**config.mk**
```make
export PLATFORM = ihp-sg13g2
export DESIGN_NAME = snd_bus_seq
export DESIGN_NICKNAME = d
export VERILOG_FILES = /design/src/rtl/snd_bus_seq_pkg.sv /design/src/rtl/snd_rec_cnt.sv /design/src/rtl/snd_bus_seq.sv
export SDC_FILE = /design/constraint.sdc
export NUM_CORES = 1
export LEC_CHECK = 0
export BUFFER_PORTS_ARGS = -buffer_cell sg13g2_buf_4
export CORE_ASPECT_RATIO = 1.5
export CORE_UTILIZATION = 56
export DETAILED_ROUTE_END_ITERATION = 8
export GPL_ROUTABILITY_DRIVEN = 0
export MAX_ROUTING_LAYER = Metal4
export PLACE_DENSITY = 0.82
export SYNTH_ARGS = -nofsm -noshare
export SYNTH_HDL_FRONTEND = slang
export SYNTH_SLANG_ARGS = --single-unit
```
**constraint.sdc**
```tcl
create_clock -name clk -period 1.3 [get_ports clk]
set_clock_uncertainty 0.05 [all_clocks]
set_input_delay 0.13 -clock clk [delete_from_list [all_inputs] [get_ports clk]]
set_output_delay 0.13 -clock clk [all_outputs]
set_load 0.03 [all_outputs]
```
**src/rtl/snd_bus_seq_pkg.sv**
```systemverilog
// Shared definitions for the sound-bus sequencer: target codes, FSM states,
// default cycle constants and a helper that classifies accesses with no bus cycle.
package snd_bus_seq_pkg;

  localparam logic [1:0] TGT_YM0  = 2'b00;
  localparam logic [1:0] TGT_YM1  = 2'b01;
  localparam logic [1:0] TGT_SAA  = 2'b10;
  localparam logic [1:0] TGT_NONE = 2'b11;

  typedef enum logic [2:0] {
    ST_IDLE  = 3'd0,
    ST_WREC  = 3'd1,
    ST_SETUP = 3'd2,
    ST_STRB  = 3'd3,
    ST_HOLD  = 3'd4
  } state_t;

  localparam int DEF_SETUP_CYC   = 1;
  localparam int DEF_STROBE_CYC  = 3;
  localparam int DEF_HOLD_CYC    = 1;
  localparam int DEF_YM_ADDR_REC = 5;
  localparam int DEF_YM_DATA_REC = 24;
  localparam int DEF_SAA_REC     = 2;
  localparam int DEF_CW          = 5;

  // The SAA1099 is write-only, so a read of it completes like an unmapped access.
  function automatic logic is_null(input logic [1:0] tgt, input logic we);
    return (tgt == TGT_NONE) || ((tgt == TGT_SAA) && !we);
  endfunction

endpackage

```
**src/rtl/snd_rec_cnt.sv**
```systemverilog
// Per-chip write-recovery down-counter; saturates at zero, load wins over decrement.
module snd_rec_cnt #(
  parameter int CW = 5
) (
  input  logic          clk,
  input  logic          rst_n,
  input  logic          load,
  input  logic [CW-1:0] load_val,
  output logic          zero,
  output logic          last
);

  logic [CW-1:0] cnt_reg;

  always_ff @(posedge clk or negedge rst_n) begin
    if (!rst_n) begin
      cnt_reg <= '0;
    end else if (load) begin
      cnt_reg <= load_val;
    end else if (cnt_reg != '0) begin
      cnt_reg <= cnt_reg - 1'b1;
    end
  end

  assign zero = (cnt_reg == '0);
  assign last = (cnt_reg == CW'(1));

endmodule

```
**src/rtl/snd_bus_seq.sv**
```systemverilog
// Sound-chip bus sequencer (2x YM2203, 1x SAA1099) with per-chip write recovery.
// Optional 1-entry posted-write buffer enabled by defining SNDSEQ_POSTWR_EN.
module snd_bus_seq
  import snd_bus_seq_pkg::*;
#(
  parameter int SETUP_CYC   = DEF_SETUP_CYC,
  parameter int STROBE_CYC  = DEF_STROBE_CYC,
  parameter int HOLD_CYC    = DEF_HOLD_CYC,
  parameter int YM_ADDR_REC = DEF_YM_ADDR_REC,
  parameter int YM_DATA_REC = DEF_YM_DATA_REC,
  parameter int SAA_REC     = DEF_SAA_REC,
  parameter int CW          = DEF_CW
) (
  input  logic       clk,
  input  logic       rst_n,
  input  logic       req,
  input  logic       req_we,
  input  logic [1:0] req_tgt,
  input  logic       req_a0,
  input  logic [7:0] req_d,
  output logic       ack,
  output logic [7:0] rd_data,
  output logic       busy,
  output logic       ym0_cs_n,
  output logic       ym1_cs_n,
  output logic       saa_cs_n,
  output logic       bus_a0,
  output logic       bus_wr_n,
  output logic       bus_rd_n,
  output logic [7:0] bus_dout,
  output logic       bus_doe,
  input  logic [7:0] bus_din
);

  localparam logic [CW-1:0] SETUP_LAST = CW'(SETUP_CYC - 1);
  localparam logic [CW-1:0] STRB_LAST  = CW'(STROBE_CYC - 1);
  localparam logic [CW-1:0] HOLD_LAST  = CW'(HOLD_CYC - 1);

  state_t        state_reg, state_next;
  logic [CW-1:0] ph_reg, ph_next;
  logic [1:0]    tgt_reg;
  logic          we_reg, a0_reg;
  logic [7:0]    d_reg, rd_data_reg;
  logic          ack_reg, ack_next;

  logic          start, from_buf, posted;
  logic [1:0]    src_tgt;
  logic          src_we, src_a0, src_null;
  logic [7:0]    src_d;
  logic          strb_last, hold_exit, active;
  logic [2:0]    rec_zero, rec_last, rec_load;
  logic [3:0]    rec_rdy;
  logic          pbuf_full;

`ifdef SNDSEQ_POSTWR_EN
  logic       pbuf_valid_reg;
  logic [1:0] pbuf_tgt_reg;
  logic       pbuf_a0_reg;
  logic [7:0] pbuf_d_reg;
  logic       pbuf_accept;

  // Writes always pass through the buffer; reads go direct once it is empty.
  assign posted      = 1'b1;
  assign from_buf    = pbuf_valid_reg;
  assign pbuf_full   = pbuf_valid_reg;
  assign pbuf_accept = req && req_we && !pbuf_valid_reg && !ack_reg;
  assign start       = (state_reg == ST_IDLE) &&
                       (pbuf_valid_reg || (req && !req_we && !ack_reg));
  assign src_tgt     = pbuf_valid_reg ? pbuf_tgt_reg : req_tgt;
  assign src_we      = pbuf_valid_reg ? 1'b1         : req_we;
  assign src_a0      = pbuf_valid_reg ? pbuf_a0_reg  : req_a0;
  assign src_d       = pbuf_valid_reg ? pbuf_d_reg   : req_d;

  always_ff @(posedge clk or negedge rst_n) begin
    if (!rst_n) begin
      pbuf_valid_reg <= 1'b0;
      pbuf_tgt_reg   <= TGT_NONE;
      pbuf_a0_reg    <= 1'b0;
      pbuf_d_reg     <= 8'h00;
    end else if (pbuf_accept) begin
      pbuf_valid_reg <= 1'b1;
      pbuf_tgt_reg   <= req_tgt;
      pbuf_a0_reg    <= req_a0;
      pbuf_d_reg     <= req_d;
    end else if (start && from_buf) begin
      pbuf_valid_reg <= 1'b0;
    end
  end
`else
  logic pbuf_accept;

  assign posted      = 1'b0;
  assign from_buf    = 1'b0;
  assign pbuf_full   = 1'b0;
  assign pbuf_accept = 1'b0;
  // The ack cycle is skipped so a request still held high is not taken twice.
  assign start       = (state_reg == ST_IDLE) && req && !ack_reg;
  assign src_tgt     = req_tgt;
  assign src_we      = req_we;
  assign src_a0      = req_a0;
  assign src_d       = req_d;
`endif

  assign src_null  = is_null(src_tgt, src_we);
  assign strb_last = (state_reg == ST_STRB) && (ph_reg == STRB_LAST);
  assign hold_exit = (state_reg == ST_HOLD) && (ph_reg == HOLD_LAST);
  // A chip may start SETUP on the cycle its counter reaches zero.
  assign rec_rdy   = {1'b1, rec_zero | rec_last};

  generate
    for (genvar gi = 0; gi < 3; gi++) begin : g_rec
      logic [CW-1:0] load_val;
      if (gi == 2) begin : g_saa
        assign load_val = CW'(SAA_REC);
      end else begin : g_ym
        assign load_val = a0_reg ? CW'(YM_DATA_REC) : CW'(YM_ADDR_REC);
      end
      assign rec_load[gi] = hold_exit && we_reg && (tgt_reg == 2'(gi));
      snd_rec_cnt #(.CW(CW)) u_rec (
        .clk      (clk),
        .rst_n    (rst_n),
        .load     (rec_load[gi]),
        .load_val (load_val),
        .zero     (rec_zero[gi]),
        .last     (rec_last[gi])
      );
    end
  endgenerate

  always_comb begin
    state_next = state_reg;
    ph_next    = ph_reg + 1'b1;
    ack_next   = pbuf_accept;
    case (state_reg)
      ST_IDLE: begin
        ph_next = '0;
        if (start) begin
          if (src_null)                ack_next   = !from_buf;
          else if (rec_rdy[src_tgt])   state_next = ST_SETUP;
          else                         state_next = ST_WREC;
        end
      end
      ST_WREC: begin
        ph_next = '0;
        if (rec_rdy[tgt_reg]) state_next = ST_SETUP;
      end
      ST_SETUP: begin
        if (ph_reg == SETUP_LAST) begin
          state_next = ST_STRB;
          ph_next    = '0;
        end
      end
      ST_STRB: begin
        if (strb_last) begin
          state_next = ST_HOLD;
          ph_next    = '0;
        end
      end
      ST_HOLD: begin
        if (hold_exit) begin
          state_next = ST_IDLE;
          ph_next    = '0;
          ack_next   = !(posted && we_reg);
        end
      end
      default: begin
        state_next = ST_IDLE;
        ph_next    = '0;
      end
    endcase
  end

  always_ff @(posedge clk or negedge rst_n) begin
    if (!rst_n) begin
      state_reg   <= ST_IDLE;
      ph_reg      <= '0;
      tgt_reg     <= TGT_NONE;
      we_reg      <= 1'b0;
      a0_reg      <= 1'b0;
      d_reg       <= 8'h00;
      ack_reg     <= 1'b0;
      rd_data_reg <= 8'hFF;
    end else begin
      state_reg <= state_next;
      ph_reg    <= ph_next;
      ack_reg   <= ack_next;
      if (start) begin
        tgt_reg <= src_tgt;
        we_reg  <= src_we;
        a0_reg  <= src_a0;
        d_reg   <= src_d;
      end
      if (start && src_null && !src_we) rd_data_reg <= 8'hFF;
      else if (strb_last && !we_reg)    rd_data_reg <= bus_din;
    end
  end

  assign active   = (state_reg == ST_SETUP) || (state_reg == ST_STRB) ||
                    (state_reg == ST_HOLD);
  assign ym0_cs_n = !(active && (tgt_reg == TGT_YM0));
  assign ym1_cs_n = !(active && (tgt_reg == TGT_YM1));
  assign saa_cs_n = !(active && (tgt_reg == TGT_SAA));
  assign bus_wr_n = !((state_reg == ST_STRB) && we_reg);
  assign bus_rd_n = !((state_reg == ST_STRB) && !we_reg);
  assign bus_doe  = active && we_reg;
  assign bus_a0   = a0_reg;
  assign bus_dout = d_reg;
  assign ack      = ack_reg;
  assign rd_data  = rd_data_reg;
  assign busy     = (state_reg != ST_IDLE) || pbuf_full;

endmodule
```
**ihp-sg13g2_excerpts/config.mk**
```make
# Some lines of ihp-sg13g2/config.mk
# A value set with ?= is a default, which the design's own settings replace.
export DONT_USE_CELLS += \
sg13g2_lgcp_1 \
sg13g2_sighold \
sg13g2_slgcp_1 \
sg13g2_dfrbp_2
export MIN_ROUTING_LAYER    ?= Metal2
export MAX_ROUTING_LAYER    ?= Metal5
```
**ihp-sg13g2_excerpts/tech.lef**
```lef
# Some lines of ihp-sg13g2/lef/sg13g2_tech.lef
LAYER Metal1
  TYPE ROUTING ;
  DIRECTION HORIZONTAL ;
  PITCH 0.42 ;
  WIDTH 0.16 ;
END Metal1
LAYER Metal2
  TYPE ROUTING ;
  DIRECTION VERTICAL ;
  PITCH 0.48 ;
  WIDTH 0.20 ;
END Metal2
LAYER Metal3
  TYPE ROUTING ;
  DIRECTION HORIZONTAL ;
  PITCH 0.42 ;
  WIDTH 0.20 ;
END Metal3
LAYER Metal4
  TYPE ROUTING ;
  DIRECTION VERTICAL ;
  PITCH 0.48 ;
  WIDTH 0.20 ;
END Metal4
LAYER Metal5
  TYPE ROUTING ;
  DIRECTION HORIZONTAL ;
  PITCH 0.42 ;
  WIDTH 0.20 ;
END Metal5
# Some lines of ihp-sg13g2/lef/sg13g2_stdcell.lef
SITE CoreSite
  CLASS CORE ;
  SIZE 0.48 BY 3.78 ;
END CoreSite
```
**ihp-sg13g2_excerpts/setRC.tcl**
```tcl
# Some lines of ihp-sg13g2/setRC.tcl
# kohm/um and pF/um, for estimates until the routed wires are extracted.
set_layer_rc -layer Metal2 -resistance 2.53519E-03 -capacitance 1.69121E-04
set_layer_rc -layer Metal3 -resistance 1.54329E-03 -capacitance 1.82832E-04
set_layer_rc -layer Metal4 -resistance 6.31424E-04 -capacitance 1.66454E-04
set_layer_rc -layer Metal5 -resistance 6.84051E-04 -capacitance 8.57431E-05
set_wire_rc -signal -resistance 2.07259E-03 -capacitance 1.73072E-04
set_wire_rc -clock -resistance 2.48603E-03 -capacitance 1.44812E-04
```
**ihp-sg13g2_excerpts/cells.lib**
```liberty
/* Excerpt of the cell library that the flow read, with its values unchanged. It holds, for a
   selection of cell families, the type with the most total area after synthesis of the first run.
   Some cells of the worst setup path after layout of the first run are included. Delay tables are
   given for some arcs of that path, cut to the rows and columns near its slews and loads. Of an
   arc's conditions, only those that set its delay on the path are kept. The other tables are
   samples, cut to their first index points. Other cells, attributes and tables are omitted. */
/* ihp-sg13g2/lib/sg13g2_stdcell_typ_1p20V_25C.lib */
library (sg13g2_stdcell_typ_1p20V_25C) {
  delay_model : table_lookup;
  capacitive_load_unit (1,pf);
  leakage_power_unit : "1pW";
  time_unit : "1ns";
  voltage_unit : "1V";
  nom_temperature : 25;
  nom_voltage : 1.2;
  operating_conditions (sg13g2_stdcell_typ_1p20V_25C) {
    process : 1;
    temperature : 25;
    voltage : 1.2;
  }
  lu_table_template (TIMING_DELAY_7x7ds1) {
    variable_1 : input_net_transition;
    variable_2 : total_output_net_capacitance;
  }
  power_lut_template (passive_POWER_7x1ds1) {
    variable_1 : input_transition_time;
  }
  cell (sg13g2_a21oi_1) {
    area : 9.072;
    pin (Y) {
      direction : "output";
      function : "!((A1*A2)+B1)";
      timing () {
        related_pin : "A2";
        timing_sense : negative_unate;
        timing_type : combinational;
        cell_rise (TIMING_DELAY_7x7ds1) {
          index_1 ("0.0186, 0.0966");
          index_2 ("0.001, 0.0234");
          values ( \
            "0.0549455, 0.186451", \
            "0.0831245, 0.219637" \
          );
        }
      }
    }
    pin (A1) {
      direction : "input";
      capacitance : 0.00301392;
    }
    pin (A2) {
      direction : "input";
      capacitance : 0.00304949;
    }
    pin (B1) {
      direction : "input";
      capacitance : 0.00287829;
    }
  }
  cell (sg13g2_a221oi_1) {
    area : 14.5152;
    cell_leakage_power : 157.856;
    pin (Y) {
      direction : "output";
      function : "!((A1*A2)+(B1*B2)+C1)";
    }
    pin (A1) {
      direction : "input";
      capacitance : 0.00296655;
    }
    pin (A2) {
      direction : "input";
      capacitance : 0.00300247;
    }
    pin (B1) {
      direction : "input";
      capacitance : 0.00292453;
    }
    pin (B2) {
      direction : "input";
      capacitance : 0.00302059;
    }
    pin (C1) {
      direction : "input";
      capacitance : 0.0028559;
    }
  }
  cell (sg13g2_buf_1) {
    area : 7.2576;
    pin (X) {
      direction : "output";
      function : "A";
      timing () {
        related_pin : "A";
        timing_sense : positive_unate;
        timing_type : combinational;
        cell_rise (TIMING_DELAY_7x7ds1) {
          index_1 ("0.174, 0.3294, 0.6408");
          index_2 ("0.001, 0.0234");
          values ( \
            "0.103788, 0.170779", \
            "0.132908, 0.202704", \
            "0.172056, 0.249008" \
          );
        }
      }
    }
    pin (A) {
      direction : "input";
      capacitance : 0.00226339;
    }
  }
  cell (sg13g2_dfrbpq_1) {
    area : 48.9888;
    cell_leakage_power : 510.516;
    pin (Q) {
      direction : "output";
      function : "IQ";
      timing () {
        related_pin : "CLK";
        timing_sense : non_unate;
        timing_type : rising_edge;
        cell_fall (TIMING_DELAY_7x7ds1) {
          index_1 ("0.0186, 0.0966");
          index_2 ("0.001, 0.0234");
          values ( \
            "0.154285, 0.209118", \
            "0.191894, 0.246853" \
          );
        }
      }
    }
    pin (CLK) {
      direction : "input";
      capacitance : 0.00276968;
      internal_power () {
        rise_power (passive_POWER_7x1ds1) {
          index_1 ("0.0186, 0.0966, 0.174");
          values ( \
            "0.0110468, 0.0106605, 0.0106869" \
          );
        }
      }
    }
    pin (D) {
      direction : "input";
      capacitance : 0.00141962;
    }
    pin (RESET_B) {
      direction : "input";
      capacitance : 0.00508666;
    }
    ff (IQ,IQN) {
      clear : "RESET_B'";
      clocked_on : "CLK";
      next_state : "D";
    }
  }
  cell (sg13g2_mux2_1) {
    area : 18.144;
    cell_leakage_power : 246.339;
    pin (X) {
      direction : "output";
      function : "(!S*A0)+(S*A1)";
      timing () {
        related_pin : "S";
        timing_sense : negative_unate;
        timing_type : combinational;
        when : "(A0 * !A1)";
        cell_fall (TIMING_DELAY_7x7ds1) {
          index_1 ("0.0186, 0.0966, 0.174");
          index_2 ("0.001, 0.0234");
          values ( \
            "0.138607, 0.204684", \
            "0.171992, 0.237997", \
            "0.193266, 0.259153" \
          );
        }
      }
    }
    pin (A0) {
      direction : "input";
      capacitance : 0.00278055;
    }
    pin (A1) {
      direction : "input";
      capacitance : 0.00288461;
    }
    pin (S) {
      direction : "input";
      capacitance : 0.00505031;
    }
  }
  cell (sg13g2_nor2_1) {
    area : 7.2576;
    cell_leakage_power : 82.9235;
    pin (Y) {
      direction : "output";
      function : "!(A+B)";
    }
    pin (A) {
      direction : "input";
      capacitance : 0.00304068;
    }
    pin (B) {
      direction : "input";
      capacitance : 0.00291906;
    }
  }
  cell (sg13g2_nor3_2) {
    area : 16.3296;
    pin (Y) {
      direction : "output";
      function : "!(A+B+C)";
      timing () {
        related_pin : "A";
        timing_sense : negative_unate;
        timing_type : combinational;
        cell_rise (TIMING_DELAY_7x7ds1) {
          index_1 ("0.0186, 0.0966, 0.174");
          index_2 ("0.001, 0.0468");
          values ( \
            "0.0698204, 0.274513", \
            "0.0948904, 0.301871", \
            "0.109775, 0.323608" \
          );
        }
      }
    }
    pin (A) {
      direction : "input";
      capacitance : 0.00575969;
    }
    pin (B) {
      direction : "input";
      capacitance : 0.0057518;
    }
    pin (C) {
      direction : "input";
      capacitance : 0.00557185;
    }
  }
  cell (sg13g2_o21ai_1) {
    area : 9.072;
    pin (Y) {
      direction : "output";
      function : "!((A1+A2)*B1)";
      timing () {
        related_pin : "A2";
        timing_sense : negative_unate;
        timing_type : combinational;
        cell_fall (TIMING_DELAY_7x7ds1) {
          index_1 ("0.0186, 0.0966, 0.174");
          index_2 ("0.001, 0.0234");
          values ( \
            "0.0393224, 0.133673", \
            "0.0625656, 0.168741", \
            "0.0752713, 0.197652" \
          );
        }
      }
    }
    pin (A1) {
      direction : "input";
      capacitance : 0.00337155;
    }
    pin (A2) {
      direction : "input";
      capacitance : 0.0033406;
    }
    pin (B1) {
      direction : "input";
      capacitance : 0.00320963;
    }
  }
  cell (sg13g2_or3_1) {
    area : 12.7008;
    pin (X) {
      direction : "output";
      function : "(A+B+C)";
      timing () {
        related_pin : "B";
        timing_sense : positive_unate;
        timing_type : combinational;
        cell_fall (TIMING_DELAY_7x7ds1) {
          index_1 ("0.0186, 0.0966");
          index_2 ("0.001, 0.0234");
          values ( \
            "0.128107, 0.203094", \
            "0.156272, 0.231527" \
          );
        }
      }
    }
    pin (A) {
      direction : "input";
      capacitance : 0.00259423;
    }
    pin (B) {
      direction : "input";
      capacitance : 0.00252763;
    }
    pin (C) {
      direction : "input";
      capacitance : 0.00240308;
    }
  }
}
```
The excerpt's cells in the synthesized netlist of the first run
- instances and area (cell ; number ; area of all instances (µm²)):
    dfrbpq_1 ; 44 ; 2155.5
    mux2_1 ; 12 ; 217.7
    nor2_1 ; 27 ; 196.0
    a221oi_1 ; 10 ; 145.2
    o21ai_1 ; 15 ; 136.1
    a21oi_1 ; 14 ; 127.0
    nor3_2 ; 2 ; 32.7
    or3_1 ; 2 ; 25.4
    buf_1 ; 1 ; 7.3
    other types (25) ; 108 ; 1161.1
    all cells ; 235 ; 4203.9

Cell delays on the worst setup path of the routed design of the first run
Extracted parasitics: loads include the wires, and delays are computed at the effective capacitance, not at the whole load.
- kind: register to register
- clock arrival at the launching flip-flop: 0.2251 ns
- arcs (cell ; pins ; transitions ; input wire delay (ns) ; input transition (ns) ; output load (pF) ; cell delay (ns) ; output arrival (ns)):
    dfrbpq_1 ; CLK -> Q ; rise -> fall ; 0.0000 ; 0.0440 ; 0.0188 ; 0.2100 ; 0.4351
    or3_1 ; B -> X ; fall -> fall ; 0.0003 ; 0.0656 ; 0.0157 ; 0.1942 ; 0.6296
    nor3_2 ; A -> Y ; fall -> rise ; 0.0002 ; 0.0729 ; 0.0233 ; 0.1874 ; 0.8172
    buf_1 ; A -> X ; rise -> rise ; 0.0004 ; 0.1798 ; 0.0042 ; 0.1143 ; 0.9319
    o21ai_1 ; A2 -> Y ; rise -> fall ; 0.0000 ; 0.0329 ; 0.0082 ; 0.0747 ; 1.0066
    a21oi_1 ; A2 -> Y ; fall -> rise ; 0.0001 ; 0.0800 ; 0.0070 ; 0.1132 ; 1.1200
    mux2_1 ; S -> X ; rise -> fall ; 0.0001 ; 0.0904 ; 0.0019 ; 0.1719 ; 1.2920
- arrival time: 1.2920 ns
- data required time: 1.3630 ns
- setup slack: 0.0710 ns

==> flow_summary.rst, run 1 <==
.. list-table::
   :header-rows: 1

   * - Metric
     - Value
   * - Count of antenna diodes in the layout
     - 0
   * - DR WL Metal3
     - 2730 um
   * - Row count
     - 27
   * - Start-to-end type of the worst setup path
     - reg -> reg
   * - Number of buffers on the longest clock path
     - 2
   * - Final Slew Violations
     - 0
   * - Placed cell count
     - 294
   * - Worst-skew pair later-pin latency
     - 0.23 ns
   * - Die boundary height
     - 141 um
   * - Worst hold path depth
     - 2
   * - Worst setup EP type
     - flip-flop
   * - Leakage
     - 0.158 uW
   * - Length in cells of the worst reg-to-reg path
     - 6
   * - Metal2 routed wirelength after detailed routing
     - 5040 um
   * - Number of search-and-repair iterations in the first detailed-routing pass
     - 5
   * - Root buffer cell
     - sg13g2_buf_4
   * - Final critical path time including I/O delays and setup
     - 1.23 ns
   * - Main area contributors after synthesis
     - sg13g2_dfrbpq_1, sg13g2_mux2_1, sg13g2_nor2_1, sg13g2_a221oi_1, sg13g2_buf_8
   * - Relative area change from synthesis to final layout
     - 23.2%
   * - Routed WL
     - 7970 um
   * - Total overflow reported by the global router
     - 0
   * - Area leader, netlist
     - sg13g2_dfrbpq_1
   * - Vias
     - 1,959
   * - Cell variety after synth
     - 34
   * - Count of routing violations after the opening detailed-route iteration
     - 106
   * - I/O pin cnt
     - 48
   * - Power density over cell area
     - 1110 nW/um^2
   * - Source of the worst register-to-register timing path
     - ph_reg[4]
   * - Floorplan core area
     - 7150 sq um
   * - Worst path slowest cell
     - sg13g2_dfrbpq_1
   * - Max FFs per register
     - 15
   * - Critical-path maximum fanout
     - 5
   * - Clock slew at reported path FFs
     - 0.05 ns
   * - Worst hold slack
     - 0.0124 ns
   * - Pin count of the biggest net entering global routing
     - 9
   * - Fraction of final layout cells with drive strength greater than 1
     - 24.2%
   * - Slew of the pin with the lowest slew margin
     - 0.320 ns
   * - Worst R2R End
     - state_reg[0]
   * - Run status
     - finished clean
   * - Length of routed Metal4 wiring
     - 199 um
   * - Initial antenna violation count
     - 0
   * - Worst hold path class
     - in -> reg
   * - CTS H-tree depth
     - 3
   * - Instance count of the mapped netlist
     - 235
   * - Die outline width
     - 106 um
   * - Utilization after layout
     - 72.4%
   * - Warning count from the yosys run
     - 1
   * - Hold Startpoint
     - bus_din[2]
   * - Final routed DRC violation total
     - 0
   * - Sequential element share of the synthesized area
     - 51.3%
   * - Slack of the worst reg-to-reg path
     - 0.07 ns
   * - Drt via density
     - 6.16
   * - Synth Area per Inst
     - 17.9 sq um
   * - Launching element type of the critical path
     - flip-flop
   * - Global Route Usage Sum
     - 10.8%
   * - Total number of nets in the final design
     - 339
   * - Pins over their fanout limit
     - 0
   * - Launching instance or port of the critical path
     - ph_reg[4]
   * - Maximum clock frequency
     - 0.814 GHz
   * - Critical path required time
     - 1.36 ns
   * - Final number of setup-violating endpoints
     - 0
   * - Worst Hold Path EP
     - rd_data[2]
   * - Hold Fails Final Rpt
     - 0
   * - Half-perimeter wire length of the detailed placement result
     - 6140 um
   * - TritonCTS clock tree
     - built
   * - Post-Syn Nets
     - 258
   * - Antenna violation net count after detailed routing
     - 0
   * - Number of tap instances
     - 0
   * - Cts bufs inserted
     - 9
   * - Post-Syn Area
     - 4200 sq um
   * - Crit-path max cell delay
     - 0.21 ns
   * - Global-route wire length before repair
     - 12,500 um
   * - Arrival time worst endpoint
     - 1.29 ns
   * - Number of global-route vias before repair
     - 1,899
   * - Max-cap violations
     - 0
   * - Initial core utilization
     - 58.8%
   * - Number of synthesized register bits
     - 44
   * - Slew margin rel.
     - 87.2%
   * - Number of clock sinks
     - 44
   * - Critical path cell sequence
     - or3_1 > nor3_2 > buf_1 > o21ai_1 > a21oi_1 > mux2_1
   * - Routed length per instance
     - 25.1 um
   * - Area share of the largest cell type after synthesis
     - 51.3%
   * - Fraction of the cycle the final worst path needs
     - 94.5%
   * - Final instance count without filler cells
     - 318
   * - Total Die Area
     - 14,900 sq um
   * - Count of input and output buffers
     - 47
   * - Peak VDD IR
     - 13,600 uV
[final cells by class]
cell class | count | area [sq um]
Clock buffer | 9 | 131
Clock inverter | 4 | 21.8
Fill cell | 328 | 1970
Inverter | 16 | 87.1
Multi-Input combinational cell | 165 | 1750
Sequential cell | 44 | 2160
Timing Repair Buffer | 80 | 1030
[critical path: cells and delay by family, from the launching register on]
kind,cells,cell delay [ns]
buf+inv,1,0.11
flops,1,0.21
compound gates,2,0.18
mux,1,0.17
simple gates,2,0.38
[power breakdown]
part	switching, uW	internal (uW)
registers	308	2560
logic	1220	1070
clock network	301	264
total	1830	3900
[metal layers]
metal / GRT usage, % / share of wire [%] / vias up
Metal2: 23.6 / 63 / 884
Metal4: 0 / 2.5 / 0
Metal5: - / 0 / -
Metal1: - / - / 1026
Metal3: 9.27 / 34 / 49
[stage by stage]
step	total power (uW)	setup TNS, ns	setup slack [ns]	instance area [sq um]
2_1_floorplan	4380	0	0.156	4200
3_3_place_gp	5060	0	0.120	4850
3_5_place_dp	5120	0	0.0837	4850
4_1_cts	5720	0	0.00721	5080
5_1_grt	6030	-0.00587	-0.00587	5180
6_report	5730	0	0.0710	5180
[cells in the final DEF, fill, tap and decap left out, types with 3 or more instances in the layout]
| cell | count |
|---|---|
| sg13g2_buf_4 | 56 |
| sg13g2_dfrbpq_1 | 41 |
| sg13g2_nor2_1 | 27 |
| sg13g2_inv_1 | 20 |
| sg13g2_buf_1 | 19 |
| sg13g2_o21ai_1 | 15 |
| sg13g2_a21oi_1 | 14 |
| sg13g2_nand2_1 | 12 |
| sg13g2_mux2_1 | 12 |
| sg13g2_nor3_1 | 10 |
| sg13g2_a221oi_1 | 10 |
| sg13g2_dlygate4sd3_1 | 9 |
| sg13g2_nor2b_1 | 7 |
| sg13g2_nand3_1 | 5 |
| sg13g2_and2_1 | 5 |
| sg13g2_nor2_2 | 4 |
| sg13g2_xor2_1 | 4 |
| sg13g2_nor4_1 | 4 |
| sg13g2_or2_1 | 4 |
| sg13g2_and3_1 | 4 |
| sg13g2_buf_2 | 4 |
| sg13g2_nand2_2 | 3 |
| sg13g2_a21o_1 | 3 |
| sg13g2_nand2b_1 | 3 |
| sg13g2_or4_1 | 3 |
| sg13g2_nand3b_1 | 3 |
| sg13g2_dfrbpq_2 | 3 |
[what timing repair did]
item / 4_1_cts / 5_1_grt
gates resized for setup: 2 / 5
hold buffers: 4 / 5
gates cloned: 0 / 0
pin swaps: 1 / 4
setup buffers: 1 / 2
setup endpoints to repair: 4 / 7
endpoints found under the hold margin: 4 / 5
[cells in the mapped netlist]
master	number
sg13g2_nor2_1	27
sg13g2_nor4_2	1
sg13g2_buf_8	6
sg13g2_nand2_1	12
sg13g2_and2_1	5
sg13g2_dfrbpq_1	44
sg13g2_nand3_1	5
sg13g2_xor2_1	4
sg13g2_nor2b_2	1
sg13g2_or3_1	2
sg13g2_nor3_2	2
sg13g2_or2_1	4
sg13g2_nand2b_1	3
sg13g2_nor2b_1	7
sg13g2_and4_1	2
sg13g2_a221oi_1	10
sg13g2_inv_1	16
sg13g2_o21ai_1	15
sg13g2_buf_1	1
sg13g2_nand4_1	1
sg13g2_nor3_1	10
sg13g2_buf_16	1
sg13g2_a21o_1	3
sg13g2_nor2_2	4
sg13g2_nand2_2	3
sg13g2_xnor2_1	2
sg13g2_or4_1	3
sg13g2_buf_2	2
sg13g2_nor4_1	4
sg13g2_nand3b_1	3
sg13g2_a22oi_1	2
sg13g2_and3_1	4
sg13g2_mux2_1	12
sg13g2_a21oi_1	14
[cell families (layout without fill, tap and decap cells)]
kind of cell	after synthesis	in the layout	share of synthesized area, %
buf+inv	26	109	7.12
compound gates	44	44	11.1
flops	44	44	51.3
simple gates	103	103	23.2
xor+xnor	6	6	2.07
mux	12	12	5.18
[worst max path at each step]
stage | to | cells after the start
detailed placement | g_rec[0].u_rec.cnt_reg[2] | 5
global placement | g_rec[0].u_rec.cnt_reg[2] | 5
finish | state_reg[0] | 6
global route | bus_a0 | 7
CTS | ym0_cs_n | 5
floorplan | bus_dout[2] | 6
Power figures use the tool's default switching activity.
==> run 2: changes to the inputs <==
--- a/config.mk
+++ b/config.mk
@@ -7,11 +7,12 @@
 export LEC_CHECK = 0
 export BUFFER_PORTS_ARGS = -buffer_cell sg13g2_buf_4
 export CORE_ASPECT_RATIO = 1.5
-export CORE_UTILIZATION = 56
+export CORE_UTILIZATION = 55
 export DETAILED_ROUTE_END_ITERATION = 8
 export GPL_ROUTABILITY_DRIVEN = 0
 export MAX_ROUTING_LAYER = Metal4
-export PLACE_DENSITY = 0.82
+export PLACE_DENSITY = 0.87
 export SYNTH_ARGS = -nofsm -noshare
 export SYNTH_HDL_FRONTEND = slang
+export SYNTH_HIERARCHICAL = 1
 export SYNTH_SLANG_ARGS = --single-unit
==> run 2 against run 1 <==
Compared with the run above:
- sequential share of layout area shrank 0.75 points
- register-to-register slack got worse by 0.03 ns
- largest power group unchanged
- worst setup slack worse by 0.029 ns
- maximum frequency fell by 2.3%
- area after synthesis down 2.0%
- combinational power decreased by 4%
- sequential power decreased by 3%
==> flow_summary.rst, run 2 <==
.. list-table::
   :header-rows: 1

   * - Metric
     - Value
   * - Routed length per instance
     - 24.9 um
   * - Leakage
     - 0.154 uW
   * - Setup WS post-layout
     - 0.0421 ns
   * - Launching instance or port of the critical path
     - ph_reg[3]
   * - Routed WL
     - 8120 um
   * - Drt via density
     - 6.07
   * - Placed cell count
     - 301
   * - Count of input and output buffers
     - 47
   * - Vias
     - 1,979
   * - Source of the worst register-to-register timing path
     - ph_reg[3]
   * - Final instance count without filler cells
     - 326
   * - Main area contributors after synthesis
     - sg13g2_dfrbpq_1, sg13g2_mux2_1, sg13g2_nor2_1, sg13g2_a221oi_1, sg13g2_nor2b_1
   * - Total number of nets in the final design
     - 347
   * - Pins over their fanout limit
     - 0
   * - Run status
     - finished clean
   * - Floorplan core area
     - 7150 sq um
   * - Number of global-route vias before repair
     - 1,985
   * - Launching element type of the critical path
     - flip-flop
   * - Peak VDD IR
     - 13,700 uV
   * - Accumulated negative setup slack
     - 0 ns
   * - Fraction of final layout cells with drive strength greater than 1
     - 23.0%
   * - Row count
     - 27
   * - Arrival time worst endpoint
     - 1.32 ns
   * - Library cell with the highest instance count after synthesis
     - sg13g2_dfrbpq_1
   * - Most used flip-flop cell after synthesis
     - sg13g2_dfrbpq_1
   * - Slew of the pin with the lowest slew margin
     - 0.299 ns
   * - Sequential element share of the synthesized area
     - 52.3%
   * - Clock slew at reported path FFs
     - 0.04 ns
   * - Antenna violation net count after detailed routing
     - 0
   * - Area share of the largest cell type after synthesis
     - 52.3%
   * - Number of synthesized register bits
     - 44
   * - Slew margin rel.
     - 88.1%
   * - Pin count of the biggest net entering global routing
     - 9
   * - Worst R2R End
     - g_rec[0].u_rec/cnt_reg[2]
   * - Fraction of the cycle the final worst path needs
     - 96.8%
   * - DR WL Metal3
     - 2840 um
   * - Critical-path maximum fanout
     - 8
   * - Maximum clock frequency
     - 0.795 GHz
   * - Cts bufs inserted
     - 9
   * - Final routed DRC violation total
     - 0
   * - Initial core utilization
     - 57.6%
   * - Initial antenna violation count
     - 0
   * - Root buffer cell
     - sg13g2_buf_4
   * - Area leader, netlist
     - sg13g2_dfrbpq_1
   * - Instance count of the mapped netlist
     - 233
   * - Max FFs per register
     - 15
   * - Cell variety after synth
     - 31
   * - Warning count from the yosys run
     - 6
   * - CTS H-tree depth
     - 3
   * - Slack of the worst reg-to-reg path
     - 0.04 ns
   * - Setup slack at placement
     - 0.0695 ns
   * - Worst-skew pair later-pin latency
     - 0.23 ns
   * - Number of buffers on the longest clock path
     - 2
   * - Global-route wire length before repair
     - 12,900 um
   * - Length of routed Metal4 wiring
     - 449 um
   * - Count of routing violations after the opening detailed-route iteration
     - 141
   * - End of the critical path
     - g_rec[0].u_rec/cnt_reg[2]
   * - Worst hold path class
     - in -> reg
   * - Critical path required time
     - 1.36 ns
   * - Number of tap instances
     - 0
   * - RSZ-0062 raised after global routing
     - yes
   * - Total overflow reported by the global router
     - 0
   * - Final Slew Violations
     - 0
   * - Total Die Area
     - 14,900 sq um
   * - Metal2 routed wirelength after detailed routing
     - 4830 um
   * - Die boundary height
     - 141 um
   * - Top cells by count, synth
     - sg13g2_dfrbpq_1, sg13g2_nor2_1, sg13g2_mux2_1, sg13g2_inv_1
   * - Max-cap violations
     - 0
   * - Utilization after layout
     - 73.7%
   * - Count of antenna diodes in the layout
     - 0
   * - Filler cells
     - 327
   * - Worst setup EP type
     - flip-flop
   * - I/O pin cnt
     - 48
   * - Final number of setup-violating endpoints
     - 0
   * - Relative area change from synthesis to final layout
     - 28.0%
   * - Synth Area per Inst
     - 17.7 sq um
   * - Most frequent cells in the layout
     - sg13g2_buf_4, sg13g2_dfrbpq_1, sg13g2_nor2_1
   * - Half-perimeter wire length of the detailed placement result
     - 5990 um
   * - Length in cells of the worst reg-to-reg path
     - 6
   * - Final critical path time including I/O delays and setup
     - 1.26 ns
   * - Leading cell type in the layout, fill and taps excluded
     - sg13g2_buf_4
   * - Post-Syn Area
     - 4120 sq um
   * - Global Route Usage Sum
     - 11.3%
   * - Die outline width
     - 106 um
   * - Start-to-end type of the worst setup path
     - reg -> reg
   * - Worst hold slack
     - 0.0263 ns
   * - Number of search-and-repair iterations in the first detailed-routing pass
     - 4
   * - Hold Fails Final Rpt
     - 0
   * - Power density over cell area
     - 1050 nW/um^2
   * - TritonCTS clock tree
     - built
   * - Number of clock sinks
     - 44
## run 2: final cells by class
class / count / area [sq um] / area share (%)
Sequential cell: 44 / 2160 / 41.0
Multi-Input combinational cell: 163 / 1760 / 33.4
Timing Repair Buffer: 84 / 1070 / 20.2
Clock buffer: 9 / 131 / 2.48
Inverter: 15 / 81.6 / 1.55
Tie cell: 7 / 50.8 / 0.963
Clock inverter: 4 / 21.8 / 0.413
## run 2: report_power, final
| group | total [uW] | internal (uW) | switching, uW |
|---|---|---|---|
| logic | 2200 | 1050 | 1150 |
| clock network | 571 | 264 | 307 |
| registers | 2780 | 2520 | 263 |
| total | 5560 | 3840 | 1720 |
## run 2: critical path, stage by stage (launching register included)
cell and delay [ns]:
sg13g2_dfrbpq_1 0.21, sg13g2_or4_1 0.20, sg13g2_nor2_1 0.10, sg13g2_nand3_1 0.18, sg13g2_nor2b_1 0.10, sg13g2_buf_4 0.14, sg13g2_mux2_1 0.16
## run 2: logic make-up after synthesis
kind of cell,share of synthesized area [%]
multiplexers,7.93
XOR/XNOR,2.11
AND/OR/NAND/NOR,21.5
flip-flops,52.3
AO/OA/AOI/OAI,10.6
other,0.352
buffers and inverters,5.15
## run 2: metal layers
layer	global-route usage, %	part of all wire [%]
Metal2	24.2	59
Metal3	9.76	35
Metal4	0.291	5.5
Metal5	-	0
## run 2: what timing repair did
| action | in CTS | in global routing |
|---|---|---|
| pin swaps | 1 | 3 |
| setup buffers | 1 | 2 |
| endpoints found under the hold margin | 8 | 1 |
| endpoints found under the setup margin | 4 | 19 |
| gates resized for setup | 5 | 10 |
| hold buffers | 8 | 1 |
## run 2: worst min path at each step
stage | to | startpoint | slack, ns | depth (start not counted)
detailed placement | rd_data[2] | bus_din[2] | 0.24 | 2
floorplan | tgt_reg[0] | req_tgt[0] | 0.15 | 1
global route | rd_data[2] | bus_din[2] | 0.001 | 2
finish | rd_data[2] | bus_din[2] | 0.03 | 2
CTS | bus_a0 | req_a0 | 0.002 | 3
global placement | rd_data[1] | bus_din[1] | 0.24 | 2
## run 2: per-stage QoR
step           instance area, sq um  total power, uW
2_1_floorplan                  4160             4140
4_1_cts                        5210             5540
5_1_grt                        5270             5860
3_3_place_gp                   4900             4850
6_report                       5270             5560
3_5_place_dp                   4900             4910
==> run 3: changes to the inputs <==
--- a/config.mk
+++ b/config.mk
@@ -12,6 +12,7 @@
 export GPL_ROUTABILITY_DRIVEN = 0
 export MAX_ROUTING_LAYER = Metal4
 export PLACE_DENSITY = 0.87
+export SETUP_SLACK_MARGIN = 0.05
 export SYNTH_ARGS = -nofsm -noshare
 export SYNTH_HDL_FRONTEND = slang
 export SYNTH_HIERARCHICAL = 1
==> run 3 against run 2 <==
Compared with the run above:
- flip-flop and latch count unchanged
- count of clock-buffer cells in the layout unchanged
- sequential share of layout area decreased by 0.50 points
- worst hold slack got worse by 0.00070 ns
- final area increased by 1.4%
- utilization increased by 1.0 points
- die area unchanged
- largest cell class unchanged
- maximum frequency decreased by 0.25%
==> flow_summary.rst, run 3 (synthesis results as in run 2) <==
.. list-table::
   :header-rows: 1

   * - Metric
     - Value
   * - Net load switching power
     - 1720 uW
   * - Routed WL
     - 8210 um
   * - Pin count of the biggest net entering global routing
     - 9
   * - Number of clock sinks
     - 44
   * - Number of search-and-repair iterations in the first detailed-routing pass
     - 4
   * - Slew of the pin with the lowest slew margin
     - 0.318 ns
   * - Placed cell count
     - 302
   * - Switching part of the total power
     - 30.8%
   * - Count of routing violations after the opening detailed-route iteration
     - 168
   * - Global Route Usage Sum
     - 10.6%
   * - Relative area change from synthesis to final layout
     - 29.8%
   * - Final Slew Violations
     - 0
   * - Hold Fails Final Rpt
     - 0
   * - Overall power consumption
     - 5580 uW
   * - Slack of the worst reg-to-reg path
     - 0.04 ns
   * - Number of global-route vias before repair
     - 1,934
   * - Die outline width
     - 106 um
   * - Peak VDD IR
     - 8920 uV
   * - Final instance count without filler cells
     - 334
   * - Vias
     - 1,925
   * - Count of antenna diodes in the layout
     - 0
   * - Total Die Area
     - 14,900 sq um
   * - Final number of setup-violating endpoints
     - 0
   * - Launching element type of the critical path
     - flip-flop
   * - Accumulated negative setup slack
     - 0 ns
   * - Pins over their fanout limit
     - 0
   * - Part of the power in the clock network
     - 9.9%
   * - Fraction of the cycle the final worst path needs
     - 97.0%
   * - Worst-skew pair later-pin latency
     - 0.22 ns
   * - Number of buffers on the longest clock path
     - 2
   * - Count of input and output buffers
     - 47
   * - Leakage
     - 0.153 uW
   * - Drt via density
     - 5.76
   * - Leading cell type in the layout, fill and taps excluded
     - sg13g2_buf_4
   * - I/O pin cnt
     - 48
   * - Sequential Power Share
     - 50.0%
   * - Most frequent cells in the layout
     - sg13g2_buf_4, sg13g2_dfrbpq_1, sg13g2_buf_1
   * - Internal portion of total power
     - 3860 uW
   * - Antenna violation net count after detailed routing
     - 0
   * - Max FFs per register
     - 15
   * - Max-cap violations
     - 0
   * - Power density over cell area
     - 1040 nW/um^2
   * - Setup WS post-layout
     - 0.0390 ns
   * - RSZ-0062 raised after global routing
     - yes
   * - Half-perimeter wire length of the detailed placement result
     - 6140 um
   * - Total overflow reported by the global router
     - 0
   * - Worst hold path class
     - in -> reg
   * - Slew margin rel.
     - 87.3%
   * - Clock slew at reported path FFs
     - 0.05 ns
   * - Fraction of final layout cells with drive strength greater than 1
     - 23.4%
   * - Critical-path maximum fanout
     - 8
   * - Routed length per instance
     - 24.6 um
   * - Total number of nets in the final design
     - 355
   * - Initial core utilization
     - 57.6%
   * - CTS H-tree depth
     - 3
   * - Die boundary height
     - 141 um
   * - Setup slack at placement
     - -0.00989 ns
   * - Start-to-end type of the worst setup path
     - reg -> reg
   * - Global-route wire length before repair
     - 12,300 um
   * - Initial antenna violation count
     - 0
   * - Cts bufs inserted
     - 9
   * - Final critical path time including I/O delays and setup
     - 1.26 ns
   * - Critical path required time
     - 1.33 ns
   * - Worst setup EP type
     - flip-flop
   * - Floorplan core area
     - 7150 sq um
   * - Utilization after layout
     - 74.8%
   * - TritonCTS clock tree
     - built
   * - Run status
     - finished clean
   * - Arrival time worst endpoint
     - 1.29 ns
   * - Row count
     - 27
   * - Part of the power in combinational logic
     - 40.1%
   * - Number of tap instances
     - 0
   * - Final routed DRC violation total
     - 0
   * - Maximum clock frequency
     - 0.793 GHz
   * - Root buffer cell
     - sg13g2_buf_4
run 3: cell types whose count changed in the layout (fill, tap and decap cells not counted), sizes merged:
cell         previous run  this run
buf                    84        93
dlygate4sd3             9         8
run 3: layout make-up:
| type | instances | area [sq um] |
|---|---|---|
| clock buffers | 9 | 131 |
| flip-flops and latches | 44 | 2160 |
| clock inverters | 4 | 21.8 |
| tie cells | 7 | 50.8 |
| repair buffers | 92 | 1110 |
| inverters | 15 | 81.6 |
| fillers | 308 | 1800 |
| multi-input cells | 163 | 1790 |
run 3: path summary, 6_finish.rpt:
kind	from	to	cells past startpoint
min reg2reg	bus_dout[7]	bus_dout[7]	1
max in group asynchronous	rst_n	state_reg[1]	3
min in group asynchronous	rst_n	bus_dout[2]	2
min	req_tgt[0]	tgt_reg[0]	2
max reg2reg	ph_reg[3]	rd_data[6]	6
max	ph_reg[3]	rd_data[6]	6
run 3: per-layer routing:
metal / global-route usage (%) / wire length [um] / vias to the layer above
Metal5: - / 0 / -
Metal4: 0 / 308 / 0
Metal3: 9.49 / 2880 / 51
Metal2: 22.5 / 5020 / 834
Metal1: - / - / 1040
run 3: power groups by stage:
stage	registers, uW	clock network, uW	logic, uW
4_1_cts	2770	564	2180
2_1_floorplan	2850	0	1290
5_1_grt	2830	618	2420
6_report	2790	553	2230
3_5_place_dp	2790	0	2130
3_3_place_gp	2780	0	2070
run 3: critical path, cell delays in order (launching register included):
cell	delay [ns]
sg13g2_dfrbpq_2	0.20
sg13g2_or4_1	0.21
sg13g2_buf_2	0.09
sg13g2_nor4_2	0.20
sg13g2_buf_2	0.18
sg13g2_buf_1	0.10
sg13g2_a221oi_1	0.08
run 3: through the flow:
stage                     area [sq um]  hold WS, ns
after floorplan                   4160        0.152
after global placement            4900        0.235
after detailed placement          4900        0.239
after CTS                         5130     0.000221
after global routing              5350      0.00731
final                             5350       0.0256
run 3: timing repair:
action	CTS	global route
setup endpoints to repair	9	28
endpoints found under the hold margin	1	7
pin swaps	2	3
setup buffers	5	6
gates resized for setup	6	11
gates cloned	0	0
hold buffers	1	7
